===== config.mk =====
export PLATFORM = asap7
export DESIGN_NAME = reg_operation_unit
export DESIGN_NICKNAME = d
export VERILOG_FILES = /design/src/rtl/reg_operation_unit.sv
export SDC_FILE = /design/constraint.sdc
export NUM_CORES = 1
export LEC_CHECK = 0
export BUFFER_PORTS_ARGS = -buffer_cell BUFx2_ASAP7_75t_R
export CAP_MARGIN = 10
export CORE_ASPECT_RATIO = 0.5
export CORE_MARGIN = 1.2
export CORE_UTILIZATION = 45
export CORNER = BC
export DETAILED_ROUTE_END_ITERATION = 12
export GPL_TIMING_DRIVEN = 0
export HOLD_SLACK_MARGIN = 2.0
export PLACE_DENSITY = 0.69
export SYNTH_ARGS = -nofsm -noshare
export SYNTH_HDL_FRONTEND = slang
export SYNTH_SLANG_ARGS = --single-unit

===== constraint.sdc =====
# times in ps, capacitances in fF
create_clock -name clk -period 2750 [get_ports clk]
set_input_delay 412.5 -clock clk [delete_from_list [all_inputs] [get_ports clk]]
set_output_delay 412.5 -clock clk [all_outputs]
set_load 1 [all_outputs]

===== src/rtl/reg_operation_unit.sv =====
`default_nettype none
// ============================================================================
// Module   : reg_operation_unit
// Purpose  : Datapath stage behind the read/write sequencing controller.
//            Loads eight input-memory words into a register bank, computes the
//            truncated average and the unsigned range (max - min) of the bank,
//            and writes the registered results to output memory at the
//            controller-supplied address. A sticky flag reports a malformed
//            enable sequence (op on an incomplete bank, or a write of results
//            that were not refreshed since the last write / reset).
// Ports    : clk, rst        - clock, synchronous active-high reset
//            data_in         - input-memory word, captured when en_reg is high
//            en_reg          - write data_in into bank[reg_index]
//            reg_index       - bank entry select (0..7)
//            en_op           - compute avg/range from the bank
//            en_out          - request an output write of the current results
//            addr_wr         - output write address, sampled with en_out
//            out_wen         - one-cycle output write strobe
//            out_addr        - output write address
//            out_avg         - floor(sum / 8)
//            out_range       - max - min
//            op_err          - sticky sequence error
//            wr_count        - number of writes since reset, saturating at 15
// Revision : 1.0 - initial release
// ============================================================================
module reg_operation_unit #(
    parameter int DW = 8,
    parameter int AW = 6
) (
    input  logic          clk,
    input  logic          rst,
    input  logic [DW-1:0] data_in,
    input  logic          en_reg,
    input  logic [2:0]    reg_index,
    input  logic          en_op,
    input  logic          en_out,
    input  logic [AW-1:0] addr_wr,
    output logic          out_wen,
    output logic [AW-1:0] out_addr,
    output logic [DW-1:0] out_avg,
    output logic [DW-1:0] out_range,
    output logic          op_err,
    output logic [3:0]    wr_count
);

    localparam logic [3:0] C_CNT_MAX = 4'd15;

    logic [DW-1:0] bank_q [8];
    logic [7:0]    valid_q;
    logic          fresh_q;
    logic [DW-1:0] res_avg_q;
    logic [DW-1:0] res_range_q;
    logic          out_wen_q;
    logic [AW-1:0] out_addr_q;
    logic [DW-1:0] out_avg_q;
    logic [DW-1:0] out_range_q;
    logic          op_err_q;
    logic [3:0]    wr_count_q;

    logic [DW+2:0] sum_d;
    logic [DW-1:0] max_d;
    logic [DW-1:0] min_d;
    logic [DW+2:0] avg_full_d;
    logic [7:0]    valid_d;

    // Reduction over the registered bank, so an op always sees the contents
    // from before any same-cycle load.
    always_comb begin
        sum_d = '0;
        max_d = bank_q[0];
        min_d = bank_q[0];
        for (int i = 0; i < 8; i++) begin
            sum_d = sum_d + {3'b000, bank_q[i]};
            if (bank_q[i] > max_d) max_d = bank_q[i];
            if (bank_q[i] < min_d) min_d = bank_q[i];
        end
        avg_full_d = sum_d >> 3;
    end

    // The op clears the mask first; a coincident load then re-sets its own bit.
    always_comb begin
        valid_d = en_op ? 8'h00 : valid_q;
        if (en_reg) valid_d[reg_index] = 1'b1;
    end

    always_ff @(posedge clk) begin
        if (rst) begin
            for (int i = 0; i < 8; i++) bank_q[i] <= '0;
            valid_q     <= '0;
            fresh_q     <= 1'b0;
            res_avg_q   <= '0;
            res_range_q <= '0;
            out_wen_q   <= 1'b0;
            out_addr_q  <= '0;
            out_avg_q   <= '0;
            out_range_q <= '0;
            op_err_q    <= 1'b0;
            wr_count_q  <= '0;
        end else begin
            valid_q   <= valid_d;
            out_wen_q <= en_out;

            if (en_reg) bank_q[reg_index] <= data_in;

            if (en_op) begin
                res_avg_q   <= avg_full_d[DW-1:0];
                res_range_q <= max_d - min_d;
            end

            // The write carries the results as they stand this cycle, so a
            // coincident op only affects the next write.
            if (en_out) begin
                out_addr_q  <= addr_wr;
                out_avg_q   <= res_avg_q;
                out_range_q <= res_range_q;
                if (wr_count_q != C_CNT_MAX) wr_count_q <= wr_count_q + 4'd1;
            end

            if (en_op) begin
                fresh_q <= 1'b1;
            end else if (en_out) begin
                fresh_q <= 1'b0;
            end

            if ((en_op && (valid_q != 8'hFF)) || (en_out && !fresh_q)) begin
                op_err_q <= 1'b1;
            end
        end
    end

    assign out_wen   = out_wen_q;
    assign out_addr  = out_addr_q;
    assign out_avg   = out_avg_q;
    assign out_range = out_range_q;
    assign op_err    = op_err_q;
    assign wr_count  = wr_count_q;

endmodule
`default_nettype wire

**After elaboration in Yosys (flattened, before gate mapping)**

Memories as Yosys holds them, arrays and structs flattened.
Cells that the tools add are included.

- Bits in registers: 53
- Logic and storage cells: 75
- Memory bits (writable): 64
- Memories kept: 1
- Input port bits: 22

- Add/subtract/negate cells: 9
- Magnitude comparators: 16
- Bitwise gates (word level): 1
- Equality and inequality tests: 2
- Reductions and logical operators: 8
- Muxes and demuxes: 28

Memories:

| name | words | bits a word | read ports | clocked after Yosys merged registers in | wr ports | line | RTL |
|---|---|---|---|---|---|---|---|
| bank_q | 8 | 8 | 8 | 0 | 8 | 48 | `logic [DW-1:0] bank_q [8];` |

Operators by type and width:

| operator | number |
|---|---|
| $mux W8 | 17 |
| $gt A8 B8 Y1 | 7 |
| $lt A8 B8 Y1 | 7 |
| $add A11 B8 Y11 | 4 |
| $add A10 B8 Y11 | 1 |
| $add A9 B8 Y10 | 1 |
| $add A8 B8 Y9 | 1 |
| $mux W1 | 9 |
| $ne A8 B8 Y1 const B | 1 |
| $or A8 B8 Y8 | 1 |
| $reduce_or A8 Y1 | 1 |
| $sub A8 B8 Y8 | 1 |
| $add A4 B1 Y4 const B | 1 |
| $lt A3 B4 Y1 const B | 1 |
| $ne A4 B4 Y1 const B | 1 |
| $demux W1 S3 | 1 |
| $ge A3 B1 Y1 const B | 1 |
| $logic_and A1 B1 Y1 | 3 |
| $mux W3 | 1 |
| $reduce_and A2 Y1 | 1 |
| $reduce_bool A2 Y1 | 1 |
| $logic_not A1 Y1 | 1 |
| $logic_or A1 B1 Y1 | 1 |

**Depth between registers and ports, before layout**

Gate-level depths: netlist (run 1).
An unclocked memory read counts as a cell.

- Depth after elaboration: 16
- Gate-level depth with buffers: 51
- Depth with buffers taken out: 38

**Worst setup path before layout (run 1)**

Ideal clock, no wire load.

- Path type: register to register
- Start point: mem bank_q[1][5]
- End point: reg res_range_q[6]
- Clock period less this slack: 1105.8 ps
- Path slack: 1644.2 ps
- Arrival: 1096.6 ps
- Stages on the path, launching flop included: 45
- Setup time: 9.2 ps
- Cells stage by stage: DFFHQNx1 > XOR2x2 > OR4x1 > OR5x1 > BUFx6f > AND3x1 > AO32x1 > OR5x1 > AND4x2 > AO22x2 > BUFx6f > OAI21x1 > AND3x2 > AND4x1 > AOI221x1 > BUFx3 > AND3x1 > OA21x2 > (+9 left out) > NOR2x1 > OR4x1 > BUFx3 > AO21x2 > BUFx4f > AO22x1 > NAND2x1 > AOI221x1 > AOI22x1 > AO221x1 > AND2x2 > INVx1 > FAx1 > AOI21x1 > MAJx2 > MAJx2 > OA211x2 > AO221x1

RTL lines:

| item | line | RTL |
|---|---|---|
| from (decl) | 48 |  |
| to (signal assigned) | 107 | `res_range_q <= max_d - min_d;` |
| to (decl) | 52 | `logic [DW-1:0] res_range_q;` |

==> results.toml, run 1 <==
[logic_synthesis]
syn_area_um2 = 200.5
ys_async_sr_fraction_pct = 0
synthesis.nets = 1802
ys.flop_type = "DFFHQNx1"
synth-simple-area-share_pct = 27.15
syn_inst = 1728
ys.warnings.count = 1
synthAdderAreaFrac_pct = 7.323
synth_cell_types = 52
synth_comb_area_leader = "compound AO/OA/AOI/OAI gates"
synth_seq_cells = 117
postSynthAreaPerCell_um2 = 0.1160
yosysSeqAreaShare_pct = 17.02
synth_compound_area_share_pct = 36.91
synth_xor_area_share_pct = 2.734

[grt]
first_global_vias = 14900
grt_use_m3_pct = 22.24
grt_max_degree = 17
use_m2_pct = 30.11
grt-ovfl-total = 0
grt_pass1_wl_um = 8354
grt.total_usage_pct = 11.74
use_m4_pct = 2.698
busiest_layer = "M2"

[clocking]
cts_made_buffers = 17
cts_root_buffer = "BUFx8"
cts_buffer_depth = 2
cts_setup_buffers = 0
clkLatencyLatePin_ps = 61
cts_tree = "built"
clock-sinks = 117
clkTransAtPathRegs_ps = 9
htreeDepth = 4
cts_hold_buf = 0
cts-resized-gates = 0

[timing]
worst_pin_slew_ps = 110.1
rsz0062_at_grt = "no"
drv_slew = 0
fin_skew_ps = 7.056
finalCritPeriodShare_pct = 44.61
fin_crit_ps = 1227
setup_viol = 0
setup_tns_ps = 0
max_freq_ghz = 0.8152
hold_viol = 0
relSlewSlack_pct = 65.59

[routing]
firstDrtPassIters = 7
vias = 17640
wl_m4_um = 785
wl_per_cell_um = 2.875
wl_m3_um = 2571
wl_m2_um = 2101
drt_iter0_drc = 561
avgViaCountPerCell = 9.083
ant_nets = 0
drcViolationCount = 0
finalWirelength_um = 5583

[floorplan]
fp.dieW_um = 32.25
ios = 50
die_h_um = 17.33
core_um2 = 434.6
dieArea_um2 = 558.8
start_util_pct = 46.14
core.rowCount = 54

[worst_setup_path]
worstSetupEndpointType = "flip-flop"
crit_arrival_ps = 1279
critPathLaunchType = "flip-flop"
crit_path_top_delay_cell = "DFFHQNx1"
criticalPathCategory = "reg -> reg"
cp.required_ps = 2802
crit_path_max_fanout = 10
cpPeakStageDelay_ps = 68

[place]
dp_hpwl_um = 4320
gp_congestion = 0.6282
io_buffers = 49

[final_layout]
nets = 1870
syn_to_final_growth_pct = 7.075
diodes = 0
fill_cells = 2295
drive_gt1_share_pct = 33.39

[worst_hold_path]
hold_path.class = "reg -> reg"

[run_status]
status = "finished, final reports clean"

[job]
maxCapViolCount = 0
## cells in the mapped netlist (all sizes together), types with 19 or more instances
library cell	count	area [um2]
INV	193	8.442
NAND2	131	11.58
AO21	124	10.89
DFFHQN	117	34.12
BUF	116	9.346
AND2	99	8.719
OA211	91	10.61
AND3	85	7.465
AO22	67	8.806
OA21	60	6.124
OR3	60	5.278
NOR2	55	4.811
FA	52	10.61
OR2	45	3.937
AO32	44	5.132
AOI21	43	5.016
OAI21	39	4.549
AND4	38	3.893
AO221	35	5.103
OR4	34	3.485
MAJ	31	4.068
XNOR2	28	4.505
AOI22	25	3.645
AOI211	19	3.324
## layout by cell type (no fill, tap or decap), types with 12 or more instances in the layout
cell type and count:
BUFx16f 16, INVx1 193, OR3x1 58, AO32x1 44
BUFx3 12, AO221x1 35, AND4x1 37, AOI21x1 43
OR5x1 16, NAND2x1 129, AOI221x1 12, AOI22x1 25
MAJx2 31, OAI21x1 39, BUFx2 144, OR4x1 33
AND2x2 98, AOI211x1 19, XNOR2x2 27, NOR2x1 55
OA21x2 60, FAx1 52, AO211x2 13, DFFHQNx1 117
AO22x1 66, OA211x2 91, AND3x1 83, OR2x2 45
AO21x1 121
## final timing paths
kind / startpoint / to / slack (ps) / depth (start not counted)
hold / removal: wr_count[1]$_SDFFE_PP0P_ / wr_count[0]$_SDFFE_PP0P_ / 42 / 2
setup reg to reg: bank_q[0][7]$_SDFFCE_PN0P_ / res_range_q[6]$_SDFFE_PP0P_ / 1523 / 43
hold reg to reg: wr_count[1]$_SDFFE_PP0P_ / wr_count[0]$_SDFFE_PP0P_ / 42 / 2
setup / recovery: bank_q[0][7]$_SDFFCE_PN0P_ / res_range_q[6]$_SDFFE_PP0P_ / 1523 / 43
## critical path: cells and delay by family (launching register included)
family / cells / cell delay, ps
buffers and inverters: 7 / 135
adder cells (fa/ha/maj): 3 / 74
flip-flops: 1 / 68
AO/OA/AOI/OAI: 20 / 572
AND/OR/NAND/NOR: 13 / 342
## layer usage
metal	vias up	part of all wire [%]
M4	136	14
M7	-	0
M3	1475	46
M2	9672	38
M6	0	0.018
M5	2	2.2
M1	6354	-
## cells by family after synthesis
group           Yosys count
xor+xnor                 34
buf+inv                 309
simple gates            585
flops                   117
fa+ha+maj                83
compound gates          600
## state kept, by name (all words and copies together) (netlist names)
name         cells
bank_q          64
fresh_q          1
op_err           1
out_addr         6
out_avg          8
out_range        8
out_wen          1
res_avg_q        8
res_range_q      8
valid_q          8
wr_count         4
## through the flow
step | instance area (um2) | std cells | hold WS (ps) | util (%) | worst slack [ps]
3_3_place_gp | 208.0 | 1913 | 42.62 | 47.87 | 1546
3_5_place_dp | 208.0 | 1913 | 41.98 | 47.87 | 1541
2_1_floorplan | 200.5 | 1728 | 40.66 | - | 1644
5_1_grt | 214.7 | 1942 | 44.40 | 49.40 | 1492
6_report | 214.7 | 1942 | 42.48 | 49.40 | 1523
4_1_cts | 214.7 | 1942 | 41.60 | 49.40 | 1537
## area by class of cell
class / instances / area (um2) / share of cell area [%]
clock inverter: 2 / 0.1458 / 0.06791
timing repair buffer: 49 / 3.572 / 1.664
multi-input combinational: 1302 / 148.6 / 69.22
sequential: 117 / 34.12 / 15.89
inverter: 193 / 8.442 / 3.932
clock buffer: 27 / 6.503 / 3.029
tap: 136 / 3.966 / 1.847
buffer: 116 / 9.346 / 4.353
Power of run 1 is not shown: default switching activity piles up to over one toggle a cycle in this logic, so the estimate is an artifact.
==> run 2: changes to the inputs <==
==> constraint.sdc (replaced) <==
# times in ps, capacitances in fF
create_clock -name clk -period 1190 [get_ports clk]
set_input_delay 178.5 -clock clk [delete_from_list [all_inputs] [get_ports clk]]
set_output_delay 178.5 -clock clk [all_outputs]
set_load 1 [all_outputs]
==> results.toml, run 2 (synthesis results as in run 1) <==
[floorplan]
dieArea_um2 = 558.8
fp.dieW_um = 32.25
ios = 50
start_util_pct = 46.14
core_um2 = 434.6
core.rowCount = 54
die_h_um = 17.33

[routing]
ant_nets = 0
finalWirelength_um = 5596
firstDrtPassIters = 4
drcViolationCount = 0
wl_per_cell_um = 2.852
drt_iter0_drc = 494
vias = 17670
avgViaCountPerCell = 9.005

[grt]
grt_max_degree = 17
grt-ovfl-total = 0
first_global_vias = 14920
grt.total_usage_pct = 11.76
grt_pass1_wl_um = 8368

[final_layout]
diodes = 0
fin_area_um2 = 216.8
largest-register = "bank_q"
largest_reg_flops = 64
final_cell_mix = "191 x INVx1, 143 x BUFx2, 127 x NAND2x1"
nets = 1890
syn_to_final_growth_pct = 8.130
layout_commonest_cell = "INVx1"
drive_gt1_share_pct = 34.56

[worst_setup_path]
r2r_start = "bank_q[1][7]$_SDFFCE_PN0P_"
rr_worst_depth = 46
crit_path_max_fanout = 10
critPathLaunchType = "flip-flop"
cp.required_ps = 1242
crit_arrival_ps = 1216
crit_path_top_delay_cell = "DFFHQNx1"
criticalPathCategory = "reg -> reg"
cpPeakStageDelay_ps = 46
cpMostUsedCell = "OR4x1"
reg2reg_to = "res_range_q[6]$_SDFFE_PP0P_"
reg2reg_slack_ps = 26
worstSetupEndpointType = "flip-flop"

[worst_hold_path]
hold_path_startpoint = "wr_count[1]$_SDFFE_PP0P_"
hold_path.class = "reg -> reg"
hold_path_end = "wr_count[0]$_SDFFE_PP0P_"
hold_depth = 2

[timing]
setup_tns_ps = 0
relSlewSlack_pct = 73.75
fin_crit_ps = 1164
worst_pin_slew_ps = 83.99
max_freq_ghz = 0.8588
finalCritPeriodShare_pct = 97.85
rsz0062_at_grt = "no"
fin_skew_ps = 8.272
setup_viol = 0
drv_slew = 0
hold_viol = 0

[clocking]
cts_tree = "built"
cts_made_buffers = 17
htreeDepth = 4
clock-sinks = 117
cts_root_buffer = "BUFx8"
clkTransAtPathRegs_ps = 9
cts_buffer_depth = 2
clkLatencyLatePin_ps = 62

[place]
dpl_cell_area_um2 = 208.0
gp_congestion = 0.6282
dp_hpwl_um = 4320
io_buffers = 49

[job]
maxCapViolCount = 0

[run_status]
status = "finished, final reports clean"
## run 2: final cells by class
cell class | count | area [um2]
timing repair buffer | 69 | 5.438
sequential | 117 | 34.18
inverter | 193 | 8.471
fill | 2296 | 217.8
clock buffer | 27 | 6.503
clock inverter | 2 | 0.1458
tap | 136 | 3.966
multi-input combinational | 1302 | 148.7
buffer | 116 | 9.390
## run 2: through the flow
stage	utilization [%]	worst slack, ps	hold slack, ps	instances
after CTS	49.48	6.493	41.60	1946
after global placement	47.87	-13.91	42.62	1913
after floorplan	-	84.18	40.66	1728
final	49.89	25.54	42.41	1962
after detailed placement	47.87	-18.53	41.98	1913
after global routing	49.89	1.221	44.40	1962
## run 2: repair_timing
| item | CTS | global route |
|---|---|---|
| hold buffers | 0 | 0 |
| setup buffers | 4 | 16 |
| pin swaps | 2 | 10 |
| gates resized for setup | 0 | 10 |
| endpoints found under the setup margin | 1 | 3 |
## run 2: how the worst max path moves through the flow
stage / startpoint / end / slack (ps) / cells after the start
after floorplan: bank_q[1][5]$_SDFFCE_PN0P_ / res_range_q[6]$_SDFFE_PP0P_ / 84 / 44
after global placement: bank_q[1][5]$_SDFFCE_PN0P_ / res_range_q[6]$_SDFFE_PP0P_ / -14 / 43
after detailed placement: bank_q[1][5]$_SDFFCE_PN0P_ / res_range_q[6]$_SDFFE_PP0P_ / -19 / 43
after CTS: bank_q[0][1]$_SDFFCE_PN0P_ / res_range_q[6]$_SDFFE_PP0P_ / 6 / 45
after global routing: bank_q[1][7]$_SDFFCE_PN0P_ / res_range_q[6]$_SDFFE_PP0P_ / 1 / 48
final: bank_q[1][7]$_SDFFCE_PN0P_ / res_range_q[6]$_SDFFE_PP0P_ / 26 / 46
## run 2: routing by layer
| layer | wire [um] | vias to the layer above | track usage, % |
|---|---|---|---|
| M6 | 0 | 4 | 0 |
| M5 | 121 | 4 | 2.061 |
| M7 | 3 | - | 0 |
| M2 | 2077 | 9618 | 30.15 |
| M1 | - | 6393 | - |
| M3 | 2580 | 1514 | 22.28 |
| M4 | 813 | 135 | 2.698 |
## run 2: critical path: cells and delay by family (launching register included)
kind / cells / cell delay [ps]
AOI/OAI and AO/OA: 20 / 465
buffers and inverters: 10 / 200
and+or+nand+nor: 12 / 334
DFF: 1 / 46
xor gates and xnor gates: 1 / 19
adders and majority gates: 3 / 72
Power of run 2 is left out for the same reason.
==> run 3: changes to the inputs <==
--- a/config.mk
+++ b/config.mk
@@ -7,10 +7,10 @@
 export LEC_CHECK = 0
 export BUFFER_PORTS_ARGS = -buffer_cell BUFx2_ASAP7_75t_R
 export CAP_MARGIN = 10
-export CORE_ASPECT_RATIO = 0.5
 export CORE_MARGIN = 1.2
 export CORE_UTILIZATION = 45
 export CORNER = BC
+export CTS_CLUSTER_DIAMETER = 25
 export DETAILED_ROUTE_END_ITERATION = 12
 export GPL_TIMING_DRIVEN = 0
 export HOLD_SLACK_MARGIN = 2.0
==> results.toml, run 3 (synthesis results as in run 1) <==
[run_status]
status = "finished, final reports clean"

[floorplan]
core_um2 = 437.8
ios = 50
dieArea_um2 = 552.6
start_util_pct = 45.79
core.rowCount = 77
fp.dieW_um = 23.51
die_h_um = 23.51

[routing]
wl_per_cell_um = 2.830
drcViolationCount = 0
ant_nets = 0
vias = 17750
avgViaCountPerCell = 8.989
drt_iter0_drc = 637
finalWirelength_um = 5589
firstDrtPassIters = 4

[clocking]
htreeDepth = 4
cts_root_buffer = "BUFx4"
clkTransAtPathRegs_ps = 12
cts_tree = "built"
clkLatencyLatePin_ps = 63
cts_made_buffers = 17
cts_buffer_depth = 2
clock-sinks = 117

[worst_setup_path]
cpPeakStageDelay_ps = 60
cp.required_ps = 1248
cpMostUsedCell = "BUFx2"
r2r_start = "bank_q[0][1]$_SDFFCE_PN0P_"
crit_path_top_delay_cell = "DFFHQNx2"
criticalPathCategory = "reg -> reg"
reg2reg_slack_ps = 20
critPathLaunchType = "flip-flop"
crit_path_max_fanout = 10
worstSetupEndpointType = "flip-flop"
rr_worst_depth = 45
reg2reg_to = "res_range_q[6]$_SDFFE_PP0P_"
crit_end = "res_range_q[6]$_SDFFE_PP0P_"
crit_path_start = "bank_q[0][1]$_SDFFCE_PN0P_"
crit_arrival_ps = 1228

[grt]
grt-ovfl-total = 0
first_global_vias = 15370
grt_max_degree = 17
grt.total_usage_pct = 11.71
grt_pass1_wl_um = 8396

[timing]
fin_crit_ps = 1170
worst_pin_slew_ps = 82.99
hold_viol = 0
finalCritPeriodShare_pct = 98.28
fin_ws_ps = 20.44
relSlewSlack_pct = 74.07
setup_viol = 0
fin_skew_ps = 4.168
drv_slew = 0
max_freq_ghz = 0.8550

[final_layout]
largest-register = "bank_q"
finish.utilization_pct = 49.62
fill_cells = 2252
final_cell_mix = "192 x INVx1, 142 x BUFx2, 128 x NAND2x1"
syn_to_final_growth_pct = 8.362
layout_commonest_cell = "INVx1"
drive_gt1_share_pct = 34.27
nets = 1882
diodes = 0
largest_reg_flops = 64

[place]
gp_congestion = 0.6152
io_buffers = 49
dp_hpwl_um = 4380
pre_cts_slack_ps = -10.46

[worst_hold_path]
hold_path.class = "reg -> reg"

[job]
maxCapViolCount = 0
[run 3: repair_timing]
| action | CTS | global route |
|---|---|---|
| pin swaps | 1 | 4 |
| resized for setup | 0 | 6 |
| endpoints found under the setup margin | 1 | 3 |
| hold buffers | 0 | 0 |
| setup buffers | 3 | 9 |
| endpoints found under the hold margin | 0 | 0 |
[run 3: per-stage QoR]
step	cells	TNS [ps]	area (um2)	hold slack [ps]
after floorplan	1728	0	200.5	40.66
after global placement	1931	-6.632	208.6	42.80
after detailed placement	1931	-10.46	208.6	42.81
after CTS	1966	0	216.4	43.11
after global routing	1975	-1.142	217.3	45.74
final	1975	0	217.3	42.59
[run 3: layout make-up]
class	count	area (um2)	share of cell area, %
Sequential cell	117	34.18	15.73
Clock inverter	5	0.7727	0.3557
Tap cell	154	4.491	2.067
Inverter	193	8.456	3.892
Multi-Input combinational cell	1302	148.7	68.42
Buffer	116	9.346	4.301
Clock buffer	27	6.692	3.080
Timing Repair Buffer	61	4.680	2.154
[run 3: worst min-delay path by stage]
stage                           startpoint                           to  slack [ps]  cells past startpoint
3_5_place_dp   res_range_q[0]$_SDFFE_PP0P_  res_range_q[0]$_SDFFE_PP0P_          43                      1
4_1_cts        res_range_q[0]$_SDFFE_PP0P_  res_range_q[0]$_SDFFE_PP0P_          43                      1
6_report       res_range_q[0]$_SDFFE_PP0P_  res_range_q[0]$_SDFFE_PP0P_          43                      1
2_1_floorplan  res_range_q[0]$_SDFFE_PP0P_  res_range_q[0]$_SDFFE_PP0P_          41                      1
5_1_grt        res_range_q[0]$_SDFFE_PP0P_  res_range_q[0]$_SDFFE_PP0P_          46                      1
3_3_place_gp   res_range_q[0]$_SDFFE_PP0P_  res_range_q[0]$_SDFFE_PP0P_          43                      1
[run 3: layer usage]
| metal | vias to the layer above | routed length (um) | global-route usage [%] |
|---|---|---|---|
| M1 | 6381 | - | - |
| M2 | 9851 | 1965 | 27.51 |
| M3 | 1378 | 2857 | 24.84 |
| M4 | 142 | 634 | 2.006 |
| M5 | 2 | 131 | 2.133 |
| M6 | 0 | 0 | 0 |
| M7 | - | 0 | 0 |
[run 3: critical path, delay by kind of cell (launching register included)]
family / cells / cell delay [ps]
buf+inv: 10 / 255
fa+ha+maj: 5 / 118
simple gates: 7 / 175
compound gates: 22 / 510
xor+xnor: 1 / 28
flops: 1 / 60
Power of run 3 is left out for the same reason.
